==> src/rtl/mmio_io_ctrl_pkg.sv <==
// Register indices and STATUS/CTRL bit positions for the MMIO switch/LED controller.
package mmio_io_pkg;
  localparam int REG_STATUS  = 0;
  localparam int REG_LED     = 1;
  localparam int REG_CTRL    = 2;
  localparam int REG_SW_BASE = 3;

  localparam int STAT_LED_DONE = 0;
  localparam int STAT_SW_VALID = 1;
  localparam int STAT_SW_OVR   = 2;

  localparam int CTRL_AUTO_COMMIT = 0;
  localparam int CTRL_IRQ_EN      = 1;

  function automatic int byte_count(input int width);
    return (width + 7) / 8;
  endfunction
endpackage

==> src/rtl/mmio_io_ctrl_if.sv <==
// CPU-side MMIO bus: single-cycle read/write strobes, registered read data.
interface mmio_io_ctrl_if #(
  parameter int ADDR_W = 3
) ();
  logic              pRead;
  logic              pWrite;
  logic [ADDR_W-1:0] addr;
  logic [31:0]       pWriteData;
  logic [31:0]       pReadData;

  modport master (output pRead, pWrite, addr, pWriteData, input pReadData);
  modport slave  (input pRead, pWrite, addr, pWriteData, output pReadData);
endinterface

==> src/rtl/mmio_io_ctrl_debounce.sv <==
// Button debouncer: 2-FF synchroniser, stability counter, one-cycle press pulse.
// Level flips D+2 edges after the input first samples high; press is high the cycle after.
// No backpressure: press is a fire-and-forget pulse.
module io_debounce #(
  parameter int DEBOUNCE_CYCLES = 1000000
) (
  input  logic clk,
  input  logic reset,
  input  logic raw,
  output logic level,
  output logic press
);
  localparam int CW = $clog2(DEBOUNCE_CYCLES + 1);

  logic [1:0]    sync;
  logic [CW-1:0] cnt;

  always_ff @(posedge clk) begin
    if (!reset) begin
      sync  <= '0;
      cnt   <= '0;
      level <= 1'b0;
      press <= 1'b0;
    end else begin
      sync  <= {sync[0], raw};
      press <= 1'b0;
      if (sync[1] == level) begin
        cnt <= '0;
      end else if (cnt == CW'(DEBOUNCE_CYCLES - 1)) begin
        cnt   <= '0;
        level <= ~level;
        press <= ~level;
      end else begin
        cnt <= cnt + 1'b1;
      end
    end
  end
endmodule

==> src/rtl/mmio_io_ctrl.sv <==
// MMIO switch/LED controller with debounced commit/capture buttons, status flags and irq.
// Reads and writes take effect at the strobe edge; no backpressure on the CPU bus.
module mmio_io_ctrl
  import mmio_io_pkg::*;
#(
  parameter int SW_WIDTH        = 16,
  parameter int LED_WIDTH       = 12,
  parameter int ADDR_W          = 3,
  parameter int DEBOUNCE_CYCLES = 1000000
) (
  input  logic                 clk,
  input  logic                 reset,
  mmio_io_ctrl_if.slave        bus,
  input  logic                 buttonL,
  input  logic                 buttonR,
  input  logic [SW_WIDTH-1:0]  switch,
  output logic [LED_WIDTH-1:0] led,
  output logic                 irq
);
  localparam int SW_BYTES = byte_count(SW_WIDTH);

  if (REG_SW_BASE + SW_BYTES > 2**ADDR_W) begin : g_addr_chk
    $error("ADDR_W too small for SW_WIDTH");
  end
  if (LED_WIDTH < 1 || LED_WIDTH > 32) begin : g_led_chk
    $error("LED_WIDTH must be 1..32");
  end

  logic                 press_l, press_r;
  logic                 lvl_l_unused, lvl_r_unused;
  logic [LED_WIDTH-1:0] staged;
  logic [SW_WIDTH-1:0]  capture;
  logic [SW_BYTES*8-1:0] cap_pad;
  logic                 led_done, sw_valid, sw_ovr, auto_commit, irq_en;
  logic                 wr_led, wr_ctrl, wr_stat, sw_rd_clr;
  logic                 sw_valid_n, irq_en_n;
  logic [31:0]          rdata;
  logic                 unused_wdata;

  io_debounce #(.DEBOUNCE_CYCLES(DEBOUNCE_CYCLES)) u_db_l (
    .clk(clk), .reset(reset), .raw(buttonL), .level(lvl_l_unused), .press(press_l)
  );
  io_debounce #(.DEBOUNCE_CYCLES(DEBOUNCE_CYCLES)) u_db_r (
    .clk(clk), .reset(reset), .raw(buttonR), .level(lvl_r_unused), .press(press_r)
  );

  assign unused_wdata = ^bus.pWriteData;
  assign cap_pad   = (SW_BYTES*8)'(capture);
  assign wr_led    = bus.pWrite && (bus.addr == ADDR_W'(REG_LED));
  assign wr_ctrl   = bus.pWrite && (bus.addr == ADDR_W'(REG_CTRL));
  assign wr_stat   = bus.pWrite && (bus.addr == ADDR_W'(REG_STATUS));
  assign sw_rd_clr = bus.pRead  && (bus.addr == ADDR_W'(REG_SW_BASE + SW_BYTES - 1));

  // A capture in the same cycle as the clearing read keeps SW_VALID set.
  assign sw_valid_n = press_r ? 1'b1 : (sw_rd_clr ? 1'b0 : sw_valid);
  assign irq_en_n   = wr_ctrl ? bus.pWriteData[CTRL_IRQ_EN] : irq_en;

  always_comb begin
    rdata = '0;
    if (bus.addr == ADDR_W'(REG_STATUS)) begin
      rdata[STAT_LED_DONE] = led_done;
      rdata[STAT_SW_VALID] = sw_valid;
      rdata[STAT_SW_OVR]   = sw_ovr;
    end else if (bus.addr == ADDR_W'(REG_LED)) begin
      rdata = 32'(staged);
    end else if (bus.addr == ADDR_W'(REG_CTRL)) begin
      rdata[CTRL_AUTO_COMMIT] = auto_commit;
      rdata[CTRL_IRQ_EN]      = irq_en;
    end
    for (int i = 0; i < SW_BYTES; i++) begin
      if (bus.addr == ADDR_W'(REG_SW_BASE + i)) rdata = {24'b0, cap_pad[i*8 +: 8]};
    end
  end

  always_ff @(posedge clk) begin
    if (!reset) begin
      bus.pReadData <= '0;
      led           <= '0;
      staged        <= '0;
      capture       <= '0;
      led_done      <= 1'b0;
      sw_valid      <= 1'b0;
      sw_ovr        <= 1'b0;
      auto_commit   <= 1'b0;
      irq_en        <= 1'b0;
      irq           <= 1'b0;
    end else begin
      if (bus.pRead) bus.pReadData <= rdata;

      // Commit first so a same-cycle LED_DATA write overrides staged/LED_DONE.
      if (press_l) begin
        led      <= staged;
        led_done <= 1'b1;
      end
      if (wr_led) begin
        staged <= bus.pWriteData[LED_WIDTH-1:0];
        if (auto_commit) begin
          led      <= bus.pWriteData[LED_WIDTH-1:0];
          led_done <= 1'b1;
        end else begin
          led_done <= 1'b0;
        end
      end

      if (wr_ctrl) begin
        auto_commit <= bus.pWriteData[CTRL_AUTO_COMMIT];
        irq_en      <= bus.pWriteData[CTRL_IRQ_EN];
      end

      if (press_r) capture <= switch;
      sw_valid <= sw_valid_n;
      if (press_r && sw_valid && !sw_rd_clr) sw_ovr <= 1'b1;
      else if (wr_stat && bus.pWriteData[STAT_SW_OVR]) sw_ovr <= 1'b0;

      irq <= sw_valid_n & irq_en_n;
    end
  end
endmodule

==> src/flat_wrapper.sv <==
// flat-port wrapper written by rule: the top's interface ports become plain ports
module mmio_io_ctrl_flat import mmio_io_pkg::*;
#(
  parameter int SW_WIDTH        = 16,
  parameter int LED_WIDTH       = 12,
  parameter int ADDR_W          = 3,
  parameter int DEBOUNCE_CYCLES = 1000000
)
  (clk, reset, buttonL, buttonR, switch, led, irq, bus_pRead, bus_pWrite, bus_addr, bus_pWriteData, bus_pReadData);
  mmio_io_ctrl_if #(.ADDR_W(ADDR_W)) bus_i ();
  input  logic clk;
  input  logic reset;
  input  logic buttonL;
  input  logic buttonR;
  input  logic [SW_WIDTH-1:0] switch;
  output logic [LED_WIDTH-1:0] led;
  output logic irq;
  input wire logic [$bits(bus_i.pRead)-1:0] bus_pRead;
  input wire logic [$bits(bus_i.pWrite)-1:0] bus_pWrite;
  input wire logic [$bits(bus_i.addr)-1:0] bus_addr;
  input wire logic [$bits(bus_i.pWriteData)-1:0] bus_pWriteData;
  output wire logic [$bits(bus_i.pReadData)-1:0] bus_pReadData;
  assign bus_i.pRead = bus_pRead;
  assign bus_i.pWrite = bus_pWrite;
  assign bus_i.addr = bus_addr;
  assign bus_i.pWriteData = bus_pWriteData;
  assign bus_pReadData = bus_i.pReadData;
  mmio_io_ctrl #(.SW_WIDTH(SW_WIDTH), .LED_WIDTH(LED_WIDTH), .ADDR_W(ADDR_W), .DEBOUNCE_CYCLES(DEBOUNCE_CYCLES)) u_core (.clk(clk), .reset(reset), .bus(bus_i), .buttonL(buttonL), .buttonR(buttonR), .switch(switch), .led(led), .irq(irq));
endmodule
==> config.mk <==
export PLATFORM = ihp-sg13g2
export DESIGN_NAME = mmio_io_ctrl_flat
export DESIGN_NICKNAME = d
export VERILOG_FILES = /design/src/rtl/mmio_io_ctrl_pkg.sv /design/src/rtl/mmio_io_ctrl_if.sv /design/src/rtl/mmio_io_ctrl_debounce.sv /design/src/rtl/mmio_io_ctrl.sv /design/src/flat_wrapper.sv
export SDC_FILE = /design/constraint.sdc
export NUM_CORES = 1
export LEC_CHECK = 0
export ABC_AREA = 1
export BUFFER_PORTS_ARGS = -buffer_cell sg13g2_buf_2
export CORE_MARGIN = 24
export CORE_UTILIZATION = 35
export CTS_BUF_LIST = sg13g2_buf_4 sg13g2_buf_8 sg13g2_buf_16
export DETAILED_ROUTE_END_ITERATION = 10
export GPL_TIMING_DRIVEN = 0
export PLACE_DENSITY = 0.64
export SKIP_CTS_REPAIR_TIMING = 1
export SYNTH_ARGS = -nofsm -noshare
export SYNTH_HDL_FRONTEND = slang
export SYNTH_SLANG_ARGS = --single-unit
==> constraint.sdc <==
create_clock -name clk -period 3.9 [get_ports clk]
set_input_delay 0 -clock clk [delete_from_list [all_inputs] [get_ports clk]]
set_output_delay 0 -clock clk [all_outputs]
set_load 0.005 [all_outputs]
==> results of run 1 <==
## report_power, final
part | total (mW) | switching (mW) | internal (mW)
Clock | 0.931 | 0.312 | 0.618
Combinational | 0.0965 | 0.0532 | 0.0433
Sequential | 1.49 | 0.00533 | 1.49
Total | 2.52 | 0.370 | 2.15
## state kept, by name, indices dropped and copies added, names as in the netlist, 2 cells and up
register,flops
u_core.u_db_r.sync,2
u_core.led,12
u_core.u_db_l.cnt,20
u_core.staged,12
u_core.bus.pReadData,12
u_core.u_db_r.cnt,20
u_core.cap_pad,16
u_core.u_db_l.sync,2
## tightest hold or removal path, cell delays in order
cell and delay (ns):
buf_2 0.06, nand2_1 0.04, o21ai_1 0.07, a21oi_1 0.07
## cells in the final DEF, fill, tap and decap left out, types with 11 or more instances in the layout
cell type and n:
nor3_1 42, a221oi_1 15, nand2_1 37, buf_16 16, tielo 20, tiehi 106
inv_1 75, buf_1 68, dlygate4sd3_1 33, nor2b_1 16, o21ai_1 36, nand4_1 11
buf_2 59, nor2_1 74, dfrbpq_1 106, a21oi_1 59
## metal layers
layer | routed length (µm) | track usage | vias up
Metal5 | 0 | 0 | -
Metal4 | 137 | 0 | 0
Metal3 | 7740 | 0.0920 | 51
Metal2 | 9810 | 0.135 | 1791
Metal1 | - | - | 2311
## through the flow
| stage | cell area [µm²] | util | power, mW | hold slack [ns] | setup WS (ns) |
|---|---|---|---|---|---|
| floorplan | 9840 | - | 1.55 | 0.0831 | 2.43 |
| global placement | 10400 | 0.420 | 1.58 | 0.154 | 2.21 |
| detailed placement | 10500 | 0.427 | 1.58 | 0.163 | 2.11 |
| CTS | 11300 | 0.459 | 2.52 | -0.160 | 2.08 |
| global route | 11900 | 0.480 | 2.59 | 0.00402 | 1.86 |
| finish | 11900 | 0.480 | 2.52 | 0.0162 | 2.12 |
## path summary, 6_finish.rpt
kind | start | to | slack (ns)
worst max-delay path | u_core.u_db_l.cnt[0] | u_core.u_db_l.cnt[10] | 2.12
worst min-delay path | bus_pWrite | u_core.sw_ovr | 0.02
worst max register to register | u_core.u_db_l.cnt[0] | u_core.u_db_l.cnt[10] | 2.12
worst min register to register | u_core.u_db_l.sync[0] | u_core.u_db_l.sync[1] | 0.25
## layout make-up
type	count	area, µm²
Timing Repair Buffer	115	1240
Clock buffer	17	749
Buffer	45	327
Inverter	70	383
Sequential cell	106	5190
Clock inverter	6	32.7
Fill cell	1492	12800
Tie cell	126	914
Multi-Input combinational cell	331	3020
## kinds of logic (layout without fill, tap and decap cells)
kind of cell | after synthesis | after routing | synth area share
AOI/OAI and AO/OA | 116 | 116 | 0.128
xor gates and xnor gates | 4 | 4 | 0.00649
buffers and inverters | 115 | 253 | 0.0793
DFF | 106 | 106 | 0.581
other | 2 | 126 | 0.00162
and+or+nand+nor | 211 | 211 | 0.204
==> impl_metrics.csv, run 1 <==
group,metric,value,unit
timing,setup_tns,0,ns
global_route,antenna_found_initial,0,
synthesis,netlist-cell-type-count,29,
final_layout,fin_cells,816,
timing,fin_crit,1.78,ns
timing,maxSlewViolCount,0,
global_route,overflow,0,
worst_setup_path,crit_fanout,8,
timing,rsz0062_at_grt,"false",
synthesis,syn_avg_cell_area,16.1,µm²
synthesis,synth.largest_area_cell,"dfrbpq_1",
global_route,grt_pass1_wl,27100,µm
placement,dp_hpwl,13800,µm
placement,gp_routability_congestion,0.504,
timing,hold_viol,0,
final_layout,antenna_cells,0,
final_layout,areaGrowthSynthToFinish,32.7,%
clock_network,cts_tree,"built",
worst_setup_path,critPathRequiredTime,4.07,ns
clock_network,htreeDepth,4,
die,core_area,24700,µm²
run_status,violations,"max-fanout violations",
clock_network,cts_buffer_depth,2,
die,chipHeight,208,µm
worst_setup_path,worstSetupPathType,"reg -> reg",
die,dieWidth,208,µm
final_layout,drive_gt1_frac,0.112,
timing,fin_crit_sh,0.456,
run_status,status,"finished with violations",
worst_setup_path,worstPathArrival,1.95,ns
timing,drv_fanout,1,
global_route,grt_usage,0.0557,
worst_setup_path,crit_top_cell,"buf_1",
power,p_leak,852,nW
die,rows,41,
synthesis,yosysTopAreaCellShare,0.581,
worst_hold_path,hp-class,"in -> reg",
synthesis,synth.area.top_cells,"dfrbpq_1 58%, nor2_1 6.0%, a21oi_1 6.0%",
power,power.density,212,nW/µm²
worst_setup_path,start_kind,"flip-flop",
clock_network,clock_sinks,106,
routing,wl,17700,µm
synthesis,ys_top_cells_by_count,"106 x dfrbpq_1, 74 x nor2_1, 69 x inv_1, 59 x a21oi_1, 45 x buf_1",
synthesis,synth_area,8940,µm²
worst_setup_path,cp-end-kind,"flip-flop",
synthesis,yosysWarnings,1,
worst_setup_path,cp_slowest_cell,"dfrbpq_1",
worst_setup_path,critPathBufInv,5,
timing,fmax,0.563,GHz
routing,drc,0,
die,io_pins,102,
final_layout,final_nets,869,
routing,drt_iter0_markers,195,
flow_run,maxCapViolCount,0,
timing,skew,0.00346,ns
synthesis,synth_cells,554,
synthesis,seq_area_frac_synth,0.581,
power,ir_drop,3.58,mV
routing,via_per_inst,5.09,
die,die_area,43200,µm²
worst_hold_path,hold_depth,4,
global_route,grt_max_degree,17,
routing,drt_pre_antenna_iters,5,
synthesis,ys_ff_latch,106,
routing,dr_total_vias,4153,
timing,tightestPinTransition,0.339,ns
worst_setup_path,crit_chain,"nand3_1, nor3_2, nand2_1, inv_1, nand4_1, and2_1, nand2_1, buf_1, buf_1, buf_1, buf_1, nor3_1",
routing,ant_nets,0,
worst_setup_path,critical-path-max-stage-delay,0.21,ns
worst_setup_path,critPathTopFamily,"simple AND/OR/NAND/NOR gates",
clock_network,cts_root_buf,"buf_8",
placement,place_inst,760,
global_route,grt_pass1_vias,4311,
routing,wl_per_cell,21.7,µm
die,start_util,0.362,
synthesis,synth_ff_type,"dfrbpq_1",
timing,setup_viol,0,
placement,portBuffers,59,
worst_setup_path,critical_path_depth,12,
die,n_tap_cell,0,
clock_network,cts-buffers-inserted,17,
worst_setup_path,worst_r2r_path_depth,12,
clock_network,path_clk_slew,0.03,ns
clock_network,clkLatencyLatePin,0.30,ns
synthesis,yosysMostFrequentCell,"dfrbpq_1",
timing,slew_headroom,0.865,
Power figures use the tool's default switching activity.
==> run 2: changes to the inputs <==
- clock period: 3.9 -> 1.7 ns (I/O delays scaled with it)
==> impl_metrics.csv, run 2 (synthesis results as in run 1) <==
group,metric,value,unit
power,power.density,483,nW/µm²
timing,fin_ws,0.0923,ns
global_route,grt_usage,0.0557,
global_route,use_metal2,0.135,
final_layout,final_nets,879,
placement,place_inst,760,
worst_setup_path,critPathBufInv,0,
final_layout,fillCellCount,1491,
timing,fin_crit_sh,0.946,
global_route,metal3_usage,0.0920,
timing,tightestPinTransition,0.339,ns
worst_hold_path,hp-class,"in -> reg",
timing,hold_viol,0,
worst_setup_path,cp_slowest_cell,"nand4_1",
die,rows,41,
worst_setup_path,crit_fanout,4,
clock_network,cts-buffers-inserted,17,
final_layout,antenna_cells,0,
worst_setup_path,worstPathArrival,1.79,ns
placement,portBuffers,59,
routing,drt_pre_antenna_iters,4,
final_layout,areaGrowthSynthToFinish,34.0,%
timing,timing.hold.ws,0.0159,ns
timing,slew_headroom,0.865,
clock_network,cts_tree,"built",
power,ir_drop,7.64,mV
routing,wl,17900,µm
placement,dp_hpwl,13800,µm
timing,drv_fanout,1,
final_layout,final_cell_mix,"106 x tiehi, 105 x dfrbpq_1, 75 x buf_1",
die,io_pins,102,
run_status,violations,"max-fanout violations",
global_route,antenna_found_initial,0,
timing,setup_viol,0,
final_layout,fin_cells,826,
placement,gp_routability_congestion,0.504,
die,core_area,24700,µm²
die,die_area,43200,µm²
timing,fin_crit,1.61,ns
final_layout,layout_commonest_cell,"tiehi",
power,p_leak,846,nW
global_route,grt.busiest_layer,"Metal2",
final_layout,multi_input_area,3050,µm²
worst_setup_path,critical-path-max-stage-delay,0.22,ns
run_status,status,"finished with violations",
timing,maxSlewViolCount,0,
flow_run,maxCapViolCount,0,
routing,drt_iter0_markers,224,
timing,skew,0.00342,ns
global_route,grt_max_degree,17,
clock_network,path_clk_slew,0.03,ns
global_route,grt_use_metal4,0,
worst_setup_path,worstSetupPathType,"reg -> reg",
power,power,5.78,mW
clock_network,clkLatencyLatePin,0.30,ns
global_route,overflow,0,
final_layout,drive_gt1_frac,0.122,
worst_setup_path,start_kind,"flip-flop",
die,start_util,0.362,
clock_network,cts_buffer_depth,2,
worst_setup_path,crit_chain,"nand3_1, nor3_2, nand4_1, nor3_2, nand4_1, nor3_2, nand3_1, nand2b_2, nor2b_2",
worst_setup_path,crit_top_cell,"nor3_2",
clock_network,clock_sinks,106,
clock_network,htreeDepth,4,
placement,pre_cts_slack,-0.0895,ns
routing,via_per_inst,5.06,
die,chipHeight,208,µm
routing,ant_nets,0,
timing,fmax,0.622,GHz
worst_setup_path,critPathTopFamily,"simple AND/OR/NAND/NOR gates",
global_route,grt_pass1_wl,27100,µm
routing,drc,0,
die,dieWidth,208,µm
timing,setup_tns,0,ns
global_route,grt_pass1_vias,4311,
final_layout,regArea,5190,µm²
worst_setup_path,cp-end-kind,"flip-flop",
routing,dr_total_vias,4180,
die,n_tap_cell,0,
clock_network,cts_root_buf,"buf_8",
worst_setup_path,critPathRequiredTime,1.88,ns
routing,wl_per_cell,21.6,µm
## run 2: layer usage
layer | wire length [µm] | part of all wire
Metal5 | 0 | 0
Metal4 | 110 | 0.0062
Metal3 | 7770 | 0.43
Metal2 | 9990 | 0.56
## run 2: cell type report
| type | instances | share of cell area |
|---|---|---|
| flip-flops and latches | 106 | 0.434 |
| multi-input cells | 331 | 0.254 |
| repair buffers | 125 | 0.111 |
| tie cells | 126 | 0.0763 |
| clock buffers | 17 | 0.0626 |
| inverters | 70 | 0.0321 |
| plain buffers | 45 | 0.0273 |
| clock inverters | 6 | 0.00273 |
## run 2: power by group
part / switching, mW / internal [mW]
registers: 0.0122 / 3.41
clock network: 0.716 / 1.42
logic: 0.122 / 0.100
total: 0.851 / 4.93
## run 2: worst min-delay path, stage by stage
cell     delay, ns
buf_2         0.06
nand2_1       0.04
o21ai_1       0.07
a21oi_1       0.07
## run 2: final timing paths
check                        start                    end  slack (ns)  cells past startpoint
min reg2reg  u_core.u_db_l.sync[0]  u_core.u_db_l.sync[1]        0.25                      2
max           u_core.u_db_l.cnt[0]  u_core.u_db_l.cnt[19]        0.09                      9
min                     bus_pWrite          u_core.sw_ovr        0.02                      4
max reg2reg   u_core.u_db_l.cnt[0]  u_core.u_db_l.cnt[19]        0.09                      9
## run 2: metrics by stage
| step | area, µm² | util |
|---|---|---|
| CTS | 11300 | 0.459 |
| finish | 12000 | 0.485 |
| global placement | 10400 | 0.420 |
| global route | 12000 | 0.485 |
| floorplan | 9840 | - |
| detailed placement | 10500 | 0.427 |
==> run 3: changes to the inputs <==
- CORE_UTILIZATION: 35 -> 55
- PLACE_DENSITY: 0.64 -> 0.9
==> impl_metrics.csv, run 3 (synthesis results as in run 1) <==
group,metric,value,unit
placement,portBuffers,59,
die,dieWidth,176,µm
timing,tightestPinTransition,0.332,ns
worst_setup_path,crit_chain,"nand3_1, nor3_2, nand4_1, buf_2, nor3_2, nand4_1, nor3_2, nand3_1, nand2b_2, nor2b_2",
power,power.switching_fraction,0.150,
routing,wl,21200,µm
timing,slew_headroom,0.867,
final_layout,antenna_cells,0,
power,p_leak,320,nW
timing,hold_viol,0,
routing,ant_nets,0,
global_route,grt_max_degree,17,
worst_setup_path,crit_top_cell,"nor3_2",
flow_run,maxCapViolCount,0,
final_layout,drive_gt1_frac,0.123,
final_layout,layout_commonest_cell,"tiehi",
routing,dr_total_vias,4865,
timing,drv_fanout,1,
clock_network,cts_tree,"built",
final_layout,utilization,0.768,
final_layout,areaGrowthSynthToFinish,36.4,%
placement,place_inst,760,
power,pwr-share-clk,0.372,
timing,setup_viol,5,
final_layout,final_cell_mix,"106 x tiehi, 104 x dfrbpq_1, 77 x buf_1",
timing,timing.hold.ws,0.0835,ns
placement,pre_cts_slack,-0.00960,ns
placement,dp_hpwl,14200,µm
final_layout,fin_cells,840,
clock_network,clock_sinks,106,
routing,wl_per_cell,25.2,µm
timing,fin_crit_sh,1.06,
global_route,grt_pass1_wl,28100,µm
worst_setup_path,crit_fanout,5,
die,chipHeight,176,µm
timing,fmax,0.553,GHz
worst_setup_path,cp_slowest_cell,"nand4_1",
global_route,overflow,0,
clock_network,htreeDepth,4,
worst_setup_path,cp-end-kind,"flip-flop",
timing,skew,0.00735,ns
die,start_util,0.564,
run_status,status,"finished with violations",
timing,fin_crit,1.81,ns
clock_network,clkLatencyLatePin,0.46,ns
routing,drt_pre_antenna_iters,5,
die,io_pins,102,
clock_network,cts_buffer_depth,2,
power,seq_power_share,0.585,
die,die_area,30800,µm²
global_route,antenna_found_initial,0,
run_status,violations,"max-fanout violations, negative setup slack",
power,power,5.84,mW
global_route,grt_usage,0.0803,
power,ir_drop,10.3,mV
final_layout,final_nets,893,
timing,fin_ws,-0.108,ns
die,rows,33,
clock_network,cts_root_buf,"buf_4",
routing,via_per_inst,5.79,
worst_setup_path,critical-path-max-stage-delay,0.23,ns
worst_hold_path,hp-class,"in -> reg",
placement,gp_routability_congestion,0.525,
worst_setup_path,critPathRequiredTime,2.05,ns
die,core_area,15900,µm²
timing,maxSlewViolCount,0,
worst_setup_path,worstSetupPathType,"reg -> reg",
clock_network,cts-buffers-inserted,17,
power,combPwrFrac,0.043,
timing,rsz0062_at_grt,"true",
power,power.density,479,nW/µm²
clock_network,path_clk_slew,0.04,ns
worst_setup_path,start_kind,"flip-flop",
routing,drt_iter0_markers,443,
global_route,grt_pass1_vias,4218,
power,p_sw,873,µW
die,n_tap_cell,0,
power,internal_power,4.96,mW
worst_setup_path,worstPathArrival,2.15,ns
routing,drc,0,
## run 3: worst max-delay path: cells and delay by family (launching register included)
kind | cells | cell delay (ns)
buffers and inverters | 1 | 0.11
DFF | 1 | 0.19
and+or+nand+nor | 9 | 1.38
## run 3: per-stage QoR
| step | area [µm²] | setup TNS, ns |
|---|---|---|
| after floorplan | 9840 | 0 |
| after global placement | 10400 | 0 |
| after detailed placement | 10500 | -0.00960 |
| after CTS | 11300 | -0.269 |
| after global routing | 12200 | -1.65 |
| final | 12200 | -0.306 |
## run 3: layout make-up
class	count	area, µm²
Tie cell	126	914
Sequential cell	106	5200
Clock inverter	6	32.7
Multi-Input combinational cell	331	3060
Timing Repair Buffer	139	1530
Fill cell	616	3670
Inverter	70	386
Buffer	45	327
Clock buffer	17	740
## run 3: routing by layer
metal | vias to the layer above | routed length [µm] | GRT usage | share of wire
Metal4 | 0 | 2040 | 0.00117 | 0.096
Metal5 | - | 0 | 0 | 0
Metal3 | 293 | 7630 | 0.108 | 0.36
Metal2 | 2208 | 11500 | 0.227 | 0.54
Metal1 | 2364 | - | - | -
## run 3: path summary, 6_finish.rpt
path / slack, ns / startpoint / end / cells past startpoint
hold / removal: 0.08 / buttonL / u_core.u_db_l.sync[0] / 4
setup reg to reg: -0.11 / u_core.u_db_l.cnt[1] / u_core.u_db_l.cnt[19] / 10
hold reg to reg: 0.26 / u_core.u_db_l.sync[0] / u_core.u_db_l.sync[1] / 2
setup / recovery: -0.11 / u_core.u_db_l.cnt[1] / u_core.u_db_l.cnt[19] / 10
## run 3: power groups by stage
| stage | registers, mW | clock network [mW] | logic, mW |
|---|---|---|---|
| 2_1_floorplan | 3.45 | 0 | 0.0955 |
| 3_3_place_gp | 3.45 | 0 | 0.153 |
| 3_5_place_dp | 3.45 | 0 | 0.165 |
| 4_1_cts | 3.42 | 2.19 | 0.168 |
| 5_1_grt | 3.42 | 2.30 | 0.273 |
| 6_report | 3.42 | 2.17 | 0.249 |
